**config.mk**
```make
export PLATFORM = asap7
export DESIGN_NAME = fastata_pio
export DESIGN_NICKNAME = d
export VERILOG_FILES = /design/src/rtl/fastata_pio.sv
export SDC_FILE = /design/constraint.sdc
export NUM_CORES = 1
export LEC_CHECK = 0
export ABC_AREA = 1
export BUFFER_PORTS_ARGS = -buffer_cell BUFx3_ASAP7_75t_R
export CAP_MARGIN = 20
export CORE_MARGIN = 1
export CORE_UTILIZATION = 40
export CORNER = WC
export DETAILED_ROUTE_END_ITERATION = 12
export SKIP_CTS_REPAIR_TIMING = 1
export SLEW_MARGIN = 20
export SYNTH_ARGS = -nofsm -noshare
export SYNTH_HDL_FRONTEND = slang
export SYNTH_SLANG_ARGS = --single-unit
```
**constraint.sdc**
```tcl
# times in ps, capacitances in fF
create_clock -name CLK -period 390 [get_ports CLK]
set_input_delay 0 -clock CLK [delete_from_list [all_inputs] [get_ports CLK]]
set_output_delay 0 -clock CLK [all_outputs]
set_load 5 [all_outputs]
```
**src/rtl/fastata_pio.sv**
```systemverilog
// fastata_pio: Gayle-window IDE/ATA PIO cycle generator with programmable T1/T2/T4/Teoc.
// Define FASTATA_IORDY_EN to add IORDY wait-state extension with timeout.
module fastata_pio #(
    parameter logic [16:0] IDE_BASE = 17'h001B4,
    parameter int          CW       = 6,
    parameter int          T1_RST   = 2,
    parameter int          T2_RST   = 5,
    parameter int          T4_RST   = 1,
    parameter int          TEOC_RST = 1,
    parameter int          TMO      = 255
) (
    input  logic          CLK,
    input  logic          RESET,
    input  logic          TS,
    input  logic          RW,
    input  logic [31:0]   A,
    input  logic          IDEWAIT,
    input  logic          CFG_WE,
    input  logic [1:0]    CFG_SEL,
    input  logic [CW-1:0] CFG_DATA,
    output logic [1:0]    IDECS,
    output logic          IOR,
    output logic          IOW,
    output logic          TA,
    output logic          ACCESS,
    output logic          BUSY,
    output logic          TIMEOUT
);

    typedef enum logic [2:0] {
        IDLE, SETUP, STROBE, IOWAIT, HOLD, RECOVER
    } state_t;

    state_t        state, nstate;
    logic [CW-1:0] cnt, ncnt;
    logic [CW-1:0] t1, t2, t4, teoc;
    logic          cur_rw, cur_a12, n_rw, n_a12;
    logic          pend, pend_rw, pend_a12;
    logic          n_pend, n_pend_rw, n_pend_a12;
    logic          start, act, strb;
    logic [1:0]    cs_q, cs_n;
    logic          ior_q, iow_q, ta_q;
    logic          ior_n, iow_n, ta_n;
    logic          unused_bits;

    // Down-counter reload: a field of 0 behaves like 1.
    function automatic logic [CW-1:0] ld(input logic [CW-1:0] f);
        return (f == '0) ? '0 : f - CW'(1);
    endfunction

    assign ACCESS = (A[31:15] != IDE_BASE);
    assign start  = !TS && !ACCESS;
    assign BUSY   = (state != IDLE) || pend;
    assign IDECS  = cs_q;
    assign IOR    = ior_q;
    assign IOW    = iow_q;
    assign TA     = ta_q;

`ifdef FASTATA_IORDY_EN
    localparam int WW = $clog2(TMO + 1);
    logic [WW-1:0] wcnt, n_wcnt;
    logic          tset, tmo_q;
    assign TIMEOUT     = tmo_q;
    assign unused_bits = ^{A[14:13], A[11:0]};
`else
    assign TIMEOUT     = 1'b0;
    assign unused_bits = ^{IDEWAIT, A[14:13], A[11:0]};
`endif

    always_comb begin
        nstate     = state;
        ncnt       = cnt;
        n_rw       = cur_rw;
        n_a12      = cur_a12;
        n_pend     = pend;
        n_pend_rw  = pend_rw;
        n_pend_a12 = pend_a12;
`ifdef FASTATA_IORDY_EN
        n_wcnt     = wcnt;
        tset       = 1'b0;
`endif
        unique case (state)
            IDLE: begin
                if (pend) begin
                    nstate = SETUP;
                    ncnt   = ld(t1);
                    n_rw   = pend_rw;
                    n_a12  = pend_a12;
                    n_pend = 1'b0;
                end else if (start) begin
                    nstate = SETUP;
                    ncnt   = ld(t1);
                    n_rw   = RW;
                    n_a12  = A[12];
                end
            end
            SETUP: begin
                if (cnt == '0) begin
                    nstate = STROBE;
                    ncnt   = ld(t2);
                end else begin
                    ncnt = cnt - CW'(1);
                end
            end
            STROBE: begin
                if (cnt == '0) begin
`ifdef FASTATA_IORDY_EN
                    if (!IDEWAIT) begin
                        nstate = IOWAIT;
                        n_wcnt = WW'(TMO - 1);
                    end else begin
                        nstate = HOLD;
                        ncnt   = ld(t4);
                    end
`else
                    nstate = HOLD;
                    ncnt   = ld(t4);
`endif
                end else begin
                    ncnt = cnt - CW'(1);
                end
            end
            IOWAIT: begin
`ifdef FASTATA_IORDY_EN
                if (IDEWAIT) begin
                    nstate = HOLD;
                    ncnt   = ld(t4);
                end else if (wcnt == '0) begin
                    nstate = HOLD;
                    ncnt   = ld(t4);
                    tset   = 1'b1;
                end else begin
                    n_wcnt = wcnt - WW'(1);
                end
`else
                nstate = IDLE;
`endif
            end
            HOLD: begin
                if (cnt == '0) begin
                    nstate = RECOVER;
                    ncnt   = ld(teoc);
                end else begin
                    ncnt = cnt - CW'(1);
                end
            end
            RECOVER: begin
                if (cnt == '0) nstate = IDLE;
                else           ncnt   = cnt - CW'(1);
            end
            default: nstate = IDLE;
        endcase
        // Only one start can queue behind the running cycle.
        if (state != IDLE && start && !pend) begin
            n_pend     = 1'b1;
            n_pend_rw  = RW;
            n_pend_a12 = A[12];
        end
    end

    always_comb begin
        act   = (nstate == SETUP) || (nstate == STROBE) ||
                (nstate == IOWAIT) || (nstate == HOLD);
        strb  = (nstate == STROBE) || (nstate == IOWAIT);
        cs_n  = act ? (n_a12 ? 2'b01 : 2'b10) : 2'b11;
        ior_n = !(strb && n_rw);
        iow_n = !(strb && !n_rw);
        ta_n  = !(nstate == HOLD && state != HOLD);
    end

    always_ff @(posedge CLK or negedge RESET) begin
        if (!RESET) begin
            state    <= IDLE;
            cnt      <= '0;
            cur_rw   <= 1'b1;
            cur_a12  <= 1'b0;
            pend     <= 1'b0;
            pend_rw  <= 1'b1;
            pend_a12 <= 1'b0;
            cs_q     <= 2'b11;
            ior_q    <= 1'b1;
            iow_q    <= 1'b1;
            ta_q     <= 1'b1;
        end else begin
            state    <= nstate;
            cnt      <= ncnt;
            cur_rw   <= n_rw;
            cur_a12  <= n_a12;
            pend     <= n_pend;
            pend_rw  <= n_pend_rw;
            pend_a12 <= n_pend_a12;
            cs_q     <= cs_n;
            ior_q    <= ior_n;
            iow_q    <= iow_n;
            ta_q     <= ta_n;
        end
    end

    always_ff @(posedge CLK or negedge RESET) begin
        if (!RESET) begin
            t1   <= CW'(T1_RST);
            t2   <= CW'(T2_RST);
            t4   <= CW'(T4_RST);
            teoc <= CW'(TEOC_RST);
        end else if (CFG_WE) begin
            unique case (CFG_SEL)
                2'd0:    t1   <= CFG_DATA;
                2'd1:    t2   <= CFG_DATA;
                2'd2:    t4   <= CFG_DATA;
                default: teoc <= CFG_DATA;
            endcase
        end
    end

`ifdef FASTATA_IORDY_EN
    always_ff @(posedge CLK or negedge RESET) begin
        if (!RESET) begin
            wcnt  <= '0;
            tmo_q <= 1'b0;
        end else begin
            wcnt <= n_wcnt;
            if (tset)        tmo_q <= 1'b1;
            else if (CFG_WE) tmo_q <= 1'b0;
        end
    end
`endif

endmodule

```
==> results.ini, run 1 <==
[status]
status = finished with violations
violations = negative setup slack

[sta]
post-route-period-util_pct = 104.5
min_period_ps = 407.5
final.setup.worst_slack_ps = -17.50
setup_violations = 8
grt_setup_unrepaired = yes
fmaxAchievable_mhz = 2454
worst_slew_pin_slew_ps = 221.6
relSlewSlack_pct = 30.74
slew_violations = 0
finalHoldViolations = 0
finClkSkew_ps = 6.855
hold_ws_ps = 0.6000

[cells_and_area]
drive_gt1_share_pct = 36.17
nFillCells = 677
area_growth_pct = 29.62
finish.utilization_pct = 53.58
mostFrequentLayoutCell = BUFx2
nets = 598
insertedDiodeCount = 0
layout_common_cells = 81 x BUFx2, 55 x NOR2x1, 54 x INVx1, 46 x BUFx3

[floorplanning]
pin_count = 54
start_util_pct = 41.34
die_h_microns = 13.09
die_area_sq_um = 171.3
die_w_microns = 13.09
rows = 40
core_area_sq_um = 119.0

[worst_hold_path]
hold_path_depth = 6
min_to = IOR$_DFF_PN1_
hp-class = input port to flop
hp-start = RW

[route]
ant_nets = 0
drt_first_pass_iters = 3
drt_iter0_markers = 47
wl_m3_microns = 504
drc_errors = 0
avgViaCountPerCell = 5.852
wire_per_inst_microns = 1.586
drt-total-wl_mm = 1.004
vias = 3704
drt-m2-wl_microns = 406
wl_m4_microns = 66

[worst_setup_path]
path_class = flop to flop
r2r_setup_slack_ps = -17
arrival_ps = 464
rr_worst_depth = 10
r2r_end = cnt[2]$_DFFE_PN0P_
critPathLaunchType = flop
critPathRequiredTime_ps = 446
r2r-start = cnt[1]$_DFFE_PN0P_
worst_setup_path_end_kind = flop
cp_max_fo = 6

[power]
irDropWorstVdd_mv = 5.076
p_switching_uw = 270.4
swShare_pct = 46.81
clkPwrFrac_pct = 11.1
power_density_mw_per_mm2 = 9063
seq_power_share_pct = 23.6
power_frac_comb_pct = 65.3
leakage_nw = 662.9
p_int_uw = 306.6

[placement]
pre_cts_ws_ps = -18.94
gp_routability_congestion = 0.5822
io_buffer_count = 37
dp_hpwl_microns = 782.4

[flow_run]
maxCapViolations = 0

[grt]
grt-ovfl-total = 0
grt_pass1_vias = 3357
grt_max_degree = 44
grt_usage_pct = 7.139
grt_pass1_wl_mm = 1.535

[clock_network]
cts-buffers-inserted = 5
root_buffer = BUFx4
clk_latency_ps = 86
cts_tree = built
htree_levels = 2
clk_pin_slew_ps = 46
clockBufferDepth = 2
cts_num_sinks = 43

[logic_synthesis]
synth_area_sq_um = 49.18
synth_cells = 383
yosysUniqueCellTypes = 32
syn_avg_cell_area_sq_um = 0.1284
ys_seq_area_share_pct = 33.15
yosys_register_bits = 43
ys_warn_count = 1

stage by stage:
| step | instances | TNS [ps] | total power, mW | instance area (sq um) |
|---|---|---|---|---|
| finish | 633 | -88.51 | 0.5777 | 63.74 |
| global route | 633 | -235.8 | 0.6054 | 63.74 |
| CTS | 595 | -138.5 | 0.5685 | 60.71 |
| detailed placement | 587 | -86.74 | 0.5047 | 59.85 |
| global placement | 587 | -42.15 | 0.5030 | 59.85 |
| floorplan | 425 | -525.7 | 0.4315 | 51.13 |
routing by layer:
metal / share of wire [%] / vias to the layer above / track usage (%)
M5: 2.7 / 0 / 1.810
M1: - / 1500 / -
M4: 6.6 / 27 / 2.061
M7: 0 / - / 0
M6: 0 / 0 / 0
M3: 50 / 148 / 14.23
M2: 40 / 2029 / 16.84
worst max-delay path: stages, from the launching register on:
cell and delay (ps):
DFFASRHQNx1 113, NAND2x2 36, NOR2x2 26, NAND3x2 43
INVx8 24, BUFx6f 32, AOI21x1 18, NAND2x1 19
NAND2x1 20, NOR2x1 22, OAI21x1 21
area by class of cell:
| class | count | area [sq um] | area share, % |
|---|---|---|---|
| Clock buffer | 5 | 0.5103 | 0.8005 |
| Clock inverter | 3 | 0.3499 | 0.5489 |
| Inverter | 61 | 2.916 | 4.575 |
| Multi-Input combinational cell | 266 | 28.90 | 45.33 |
| Sequential cell | 43 | 16.30 | 25.57 |
| Tap cell | 80 | 2.333 | 3.660 |
| Tie cell | 44 | 1.925 | 3.019 |
| Timing Repair Buffer | 131 | 10.51 | 16.49 |
flip-flops by register name, indices dropped and copies added (netlist names), 2 cells and up:
register,cells
t2,6
t1,6
teoc,6
state,3
cnt,6
t4,6
IDECS,2
synthesized netlist by cell type, drive strengths merged:
master,instances,area share [%]
NOR3,8,2.6
OR3,7,1.2
NAND2,51,10
AND2,7,1.4
XOR2,12,3.9
NOR2,59,11
XNOR2,3,0.98
TIELO,1,0.089
DFFASRHQN,43,33
OR2,3,0.53
AOI21,32,7.6
NAND3,12,4.2
OA211,1,0.24
AO31,1,0.47
TIEHI,1,0.089
AO21,22,3.9
AND3,9,1.6
OA21,12,2.5
OAI21,27,6.4
BUF,11,2.5
INV,61,5.9
cells by family after synthesis:
group / synth area share (%)
buf+inv: 8.390
simple gates: 32.29
flops: 33.15
xor+xnor: 4.892
other cells: 0.1779
compound gates: 21.11
worst max-delay path by stage:
stage / cells past startpoint / startpoint / endpoint / slack [ps]
6_report: 10 / cnt[1]$_DFFE_PN0P_ / cnt[2]$_DFFE_PN0P_ / -17
5_1_grt: 9 / cnt[1]$_DFFE_PN0P_ / cnt[3]$_DFFE_PN0P_ / -32
4_1_cts: 10 / cnt[0]$_DFFE_PN0P_ / cnt[2]$_DFFE_PN0P_ / -24
3_5_place_dp: 9 / cnt[0]$_DFFE_PN0P_ / cnt[3]$_DFFE_PN0P_ / -19
3_3_place_gp: 9 / cnt[0]$_DFFE_PN0P_ / cnt[3]$_DFFE_PN0P_ / -11
2_1_floorplan: 8 / cnt[1]$_DFFE_PN0P_ / IOR$_DFF_PN1_ / -53
power by group through the flow:
stage / combinational (mW) / clock, mW / sequential [mW]
2_1_floorplan: 0.288 / 0 / 0.143
3_3_place_gp: 0.364 / 0 / 0.139
3_5_place_dp: 0.365 / 0 / 0.139
4_1_cts: 0.366 / 0.0653 / 0.137
5_1_grt: 0.398 / 0.0692 / 0.138
6_report: 0.377 / 0.0639 / 0.136
No activity file was read; power rests on OpenSTA's default activity.
==> inputs of run 2 (changes only) <==
--- a/config.mk
+++ b/config.mk
@@ -7,12 +7,11 @@
 export LEC_CHECK = 0
 export ABC_AREA = 1
 export BUFFER_PORTS_ARGS = -buffer_cell BUFx3_ASAP7_75t_R
-export CAP_MARGIN = 20
+export CAP_MARGIN = 10
 export CORE_MARGIN = 1
 export CORE_UTILIZATION = 40
 export CORNER = WC
 export DETAILED_ROUTE_END_ITERATION = 12
-export SKIP_CTS_REPAIR_TIMING = 1
 export SLEW_MARGIN = 20
 export SYNTH_ARGS = -nofsm -noshare
 export SYNTH_HDL_FRONTEND = slang
==> run 2 against run 1 <==
Net effect:
- the flow still finishes with violations (negative setup slack)
- fmax grew 0.16%
- non-clock buffer count is 1 higher
- combinational power barely moved
- sequential share of layout area decreased by 0.058 points
- first-iteration DRC count grew 21%
- count of clock-buffer cells in the layout unchanged
- largest power group unchanged
- highest routed layer unchanged
==> results.ini, run 2 (synthesis gave the netlist of run 1 again) <==
[route]
drt-total-wl_microns = 996
wl_m4_microns = 66
wire_per_inst_microns = 1.571
vias = 3681
avgViaCountPerCell = 5.806
drt-m2-wl_microns = 404
ant_nets = 0
wl_m3_microns = 500
drc_errors = 0
drt_iter0_markers = 57
drt_first_pass_iters = 3

[worst_setup_path]
critPathRequiredTime_ps = 446
cp_max_fo = 6
worst_setup_path_end_kind = flop
critPathLaunchType = flop
arrival_ps = 462
path_class = flop to flop

[sta]
setup_violations = 9
relSlewSlack_pct = 31.82
grt_setup_unrepaired = yes
post-route-period-util_pct = 104.3
setup_tns_ps = -96.62
slew_violations = 0
fmaxAchievable_mhz = 2458
finClkSkew_ps = 6.811
final.setup.worst_slack_ps = -16.85
worst_slew_pin_slew_ps = 218.2
min_period_ps = 406.8
finalHoldViolations = 0

[grt]
grt_pass1_wl_mm = 1.630
grt-ovfl-total = 0
grt_usage_pct = 7.599
grt_max_degree = 32
grt_pass1_vias = 3554

[cells_and_area]
register_area_sq_um = 16.30
layout_common_cells = 81 x BUFx2, 55 x NOR2x1, 54 x INVx1, 47 x BUFx3
drive_gt1_share_pct = 36.10
mostFrequentLayoutCell = BUFx2
finish.utilization_pct = 53.70
nFillCells = 670
insertedDiodeCount = 0
area_growth_pct = 29.92
multi_input_area_sq_um = 28.84
nets = 599

[clock_network]
htree_levels = 2
clockBufferDepth = 2
clk_latency_ps = 86
clk_pin_slew_ps = 45
root_buffer = BUFx4
cts-buffers-inserted = 5
cts_tree = built
cts_num_sinks = 43

[power]
power_density_mw_per_mm2 = 9057
irDropWorstVdd_mv = 5.059
p_total_uw = 578.7
leakage_nw = 672.8

[placement]
dp_hpwl_microns = 782.4
gp_routability_congestion = 0.5822
io_buffer_count = 37
pre_cts_ws_ps = -18.94

[status]
status = finished with violations
violations = negative setup slack

[floorplanning]
die_area_sq_um = 171.3
rows = 40
start_util_pct = 41.34
die_w_microns = 13.09
pin_count = 54
die_h_microns = 13.09
core_area_sq_um = 119.0

[flow_run]
maxCapViolations = 0

[worst_hold_path]
hp-class = input port to flop

[run 2: cell types whose count changed in the layout (fill, tap and decap cells not counted)]
| cell | previous run | this run |
|---|---|---|
| BUFx3 | 46 | 47 |
| NAND2x2 | 10 | 9 |
| BUFx6f | 4 | 3 |
| BUFx12f | 0 | 1 |
| NAND2x1 | 41 | 42 |
[run 2: power by group]
| group | switching, mW | total [mW] | internal [mW] |
|---|---|---|---|
| sequential | 0.0179 | 0.136 | 0.118 |
| combinational | 0.212 | 0.379 | 0.167 |
| clock | 0.0403 | 0.0633 | 0.0231 |
| total | 0.270 | 0.579 | 0.308 |
[run 2: layer usage]
metal | track usage [%] | vias to the layer above | part of all wire (%)
M4 | 1.895 | 27 | 6.6
M5 | 1.810 | 0 | 2.6
M7 | 0 | - | 0
M3 | 15.61 | 154 | 50
M6 | 0 | 0 | 0
M1 | - | 1502 | -
M2 | 17.75 | 1998 | 41
[run 2: path summary, 6_finish.rpt]
check,from,depth (start not counted),end,slack [ps]
max,cnt[1]$_DFFE_PN0P_,10,cnt[2]$_DFFE_PN0P_,-17
min,TS,5,cur_a12$_DFF_PN0_,2
max reg2reg,cnt[1]$_DFFE_PN0P_,10,cnt[2]$_DFFE_PN0P_,-17
min reg2reg,t4[5]$_DFFE_PN0P_,2,t4[5]$_DFFE_PN0P_,117
max in group asynchronous,RESET,5,t4[3]$_DFFE_PN0P_,291
min in group asynchronous,RESET,5,t2[2]$_DFFE_PN1P_,30
[run 2: area by class of cell]
cell class              instances  area share [%]
clock buffers                   5          0.7987
clock inverters                 3          0.5477
inverters                      61           4.564
multi-input cells             266           45.14
flip-flops and latches         43           25.51
well taps                      80           3.651
tie cells                      44           3.012
repair buffers                132           16.77
[run 2: per-stage QoR]
stage	cells	hold slack, ps	area [sq um]
global placement	587	34.28	59.85
detailed placement	587	36.76	59.85
global route	634	0.1831	63.89
CTS	632	0.5813	63.41
finish	634	1.758	63.89
floorplan	425	-42.84	51.13
[run 2: critical path, stage by stage, from the launching register on]
cell and delay [ps]:
DFFASRHQNx1 112, NAND2x2 35, NOR2x2 27, NAND3x2 44
INVx8 26, BUFx12f 31, AOI21x1 18, NAND2x1 19
NAND2x1 19, NOR2x1 21, OAI21x1 21
[run 2: timing repair]
item	in CTS	in global routing
setup buffers	3	2
endpoints found under the hold margin	76	0
pin swaps	5	8
hold buffers	34	0
setup endpoints to repair	10	12
gates resized for setup	0	11
==> inputs of run 3 (changes only) <==
--- a/config.mk
+++ b/config.mk
@@ -16,3 +16,4 @@
 export SYNTH_ARGS = -nofsm -noshare
 export SYNTH_HDL_FRONTEND = slang
 export SYNTH_SLANG_ARGS = --single-unit
+export TNS_END_PERCENT = 50
==> constraint.sdc (replaced) <==
# times in ps, capacitances in fF
create_clock -name CLK -period 372 [get_ports CLK]
set_input_delay 0 -clock CLK [delete_from_list [all_inputs] [get_ports CLK]]
set_output_delay 0 -clock CLK [all_outputs]
set_load 5 [all_outputs]
==> run 3 against run 2 <==
Net effect:
- the flow still finishes with violations (negative setup slack)
- worst setup slack got worse by 10 ps
- first-iteration DRC count rose by 21%
- clock power rose by 13%
- core utilization rose by 0.64 points
- clock skew fell by 1.3 ps
- register-to-register slack got worse by 10 ps
- critical endpoint unchanged
- flip-flop and latch count did not move
- critical path depth did not move
- cell count rose by 0.79%
==> results.ini, run 3 (synthesis gave the netlist of run 1 again) <==
[sta]
setup_violations = 11
finalHoldViolations = 0
grt_setup_unrepaired = yes
min_period_ps = 399.2
final.setup.worst_slack_ps = -27.22
finClkSkew_ps = 5.509
hold_ws_ps = 2.316
slew_violations = 0
fmaxAchievable_mhz = 2505
worst_slew_pin_slew_ps = 216.2
relSlewSlack_pct = 32.44
post-route-period-util_pct = 107.3

[cells_and_area]
finish.utilization_pct = 54.34
insertedDiodeCount = 0
fin_area_sq_um = 64.65
nets = 604
drive_gt1_share_pct = 37.03
mostFrequentLayoutCell = BUFx2
area_growth_pct = 31.46
layout.cells.non_filler = 639
layout_common_cells = 83 x BUFx2, 54 x INVx1, 54 x NOR2x1, 47 x BUFx3

[worst_setup_path]
worst_setup_path_end_kind = flop
rr_worst_depth = 10
critPathLaunchType = flop
critPathRequiredTime_ps = 426
r2r_end = cnt[2]$_DFFE_PN0P_
worstSetupEndpoint = cnt[2]$_DFFE_PN0P_
cp_max_fo = 7
r2r-start = cnt[1]$_DFFE_PN0P_
arrival_ps = 453
crit_path_start = cnt[1]$_DFFE_PN0P_
path_class = flop to flop
r2r_setup_slack_ps = -27

[floorplanning]
die_area_sq_um = 171.3
pin_count = 54
die_h_microns = 13.09
core_area_sq_um = 119.0
start_util_pct = 41.34
die_w_microns = 13.09
rows = 40

[route]
wire_per_inst_microns = 1.557
drt_first_pass_iters = 2
avgViaCountPerCell = 5.748
wl_m4_microns = 51
drt-m2-wl_microns = 427
drt-total-wl_microns = 995
vias = 3673
wl_m3_microns = 484
ant_nets = 0
drt_iter0_markers = 69
drc_errors = 0

[power]
irDropWorstVdd_mv = 5.365
leakage_nw = 688.1
power_density_mw_per_mm2 = 9659

[grt]
grt_max_degree = 32
grt-ovfl-total = 0
grt_pass1_vias = 3604
grt_usage_pct = 7.707
grt_pass1_wl_mm = 1.678

[clock_network]
cts-buffers-inserted = 5
cts_num_sinks = 43
clk_pin_slew_ps = 40
cts_tree = built
htree_levels = 2
root_buffer = BUFx4
clk_latency_ps = 83
clockBufferDepth = 2

[placement]
place_inst = 595
gp_routability_congestion = 0.5598
dp_hpwl_microns = 795.6
io_buffer_count = 37
dpl-instance-area_sq_um = 60.40

[flow_run]
maxCapViolations = 0

[status]
violations = negative setup slack
status = finished with violations

[worst_hold_path]
hp-class = input port to flop

[run 3: power by group]
part           internal, mW  switching, mW  leakage (nW)
sequential            0.124         0.0189           106
clock                0.0358         0.0356          16.9
combinational         0.184          0.226           565
total                 0.343          0.280           688
[run 3: how the worst min path moves through the flow]
stage	from	to	slack [ps]	depth (start not counted)
3_3_place_gp	RW	pend_rw$_DFFE_PN1P_	34	3
3_5_place_dp	RW	pend_rw$_DFFE_PN1P_	34	3
6_report	CFG_DATA[1]	t2[1]$_DFFE_PN0P_	2	4
4_1_cts	CFG_DATA[2]	t1[2]$_DFFE_PN0P_	0.7	4
5_1_grt	CFG_DATA[1]	t2[1]$_DFFE_PN0P_	3	4
2_1_floorplan	RESET	IDECS[0]$_DFF_PN1_	-43	0
[run 3: through the flow]
step                power (mW)  worst slack [ps]  setup TNS (ps)
global route            0.6521            -42.70          -383.7
finish                  0.6244            -27.22          -190.1
CTS                     0.6251            -25.45          -199.1
floorplan               0.4524            -70.71          -757.6
detailed placement      0.5330            -36.44          -280.3
global placement        0.5318            -31.01          -237.7
[run 3: timing repair]
item / CTS / global route
pin swaps: 12 / 6
hold buffers: 29 / 1
setup buffers: 5 / 1
setup endpoints to repair: 14 / 16
hold endpoints to repair: 76 / 1
resized for setup: 18 / 4
[run 3: cell type report]
cell class              instances  area [sq um]
tie cells                      44         1.925
flip-flops and latches         43         16.30
repair buffers                137         11.18
fillers                       639         54.33
inverters                      61         2.916
multi-input cells             266         29.03
well taps                      80         2.333
clock buffers                   7        0.8894
clock inverters                 1       0.07290
[run 3: routing by layer]
| layer | vias to the layer above | share of wire [%] | track usage (%) |
|---|---|---|---|
| M5 | 0 | 3.1 | 2.006 |
| M1 | 1512 | - | - |
| M6 | 0 | 0 | 0 |
| M2 | 1999 | 43 | 18.84 |
| M4 | 29 | 5.1 | 1.635 |
| M3 | 133 | 49 | 15.23 |
| M7 | - | 0 | 0 |
[run 3: critical path, stage by stage (launching register included)]
cell and delay (ps):
DFFASRHQNx1 110, NAND2x2 35, NOR2x2 27, NAND3x2 40, INVx8 28, BUFx6f 32
AOI21x1 18, NAND2x1 18, NAND2x1 19, NOR2x1 22, OAI21x1 19
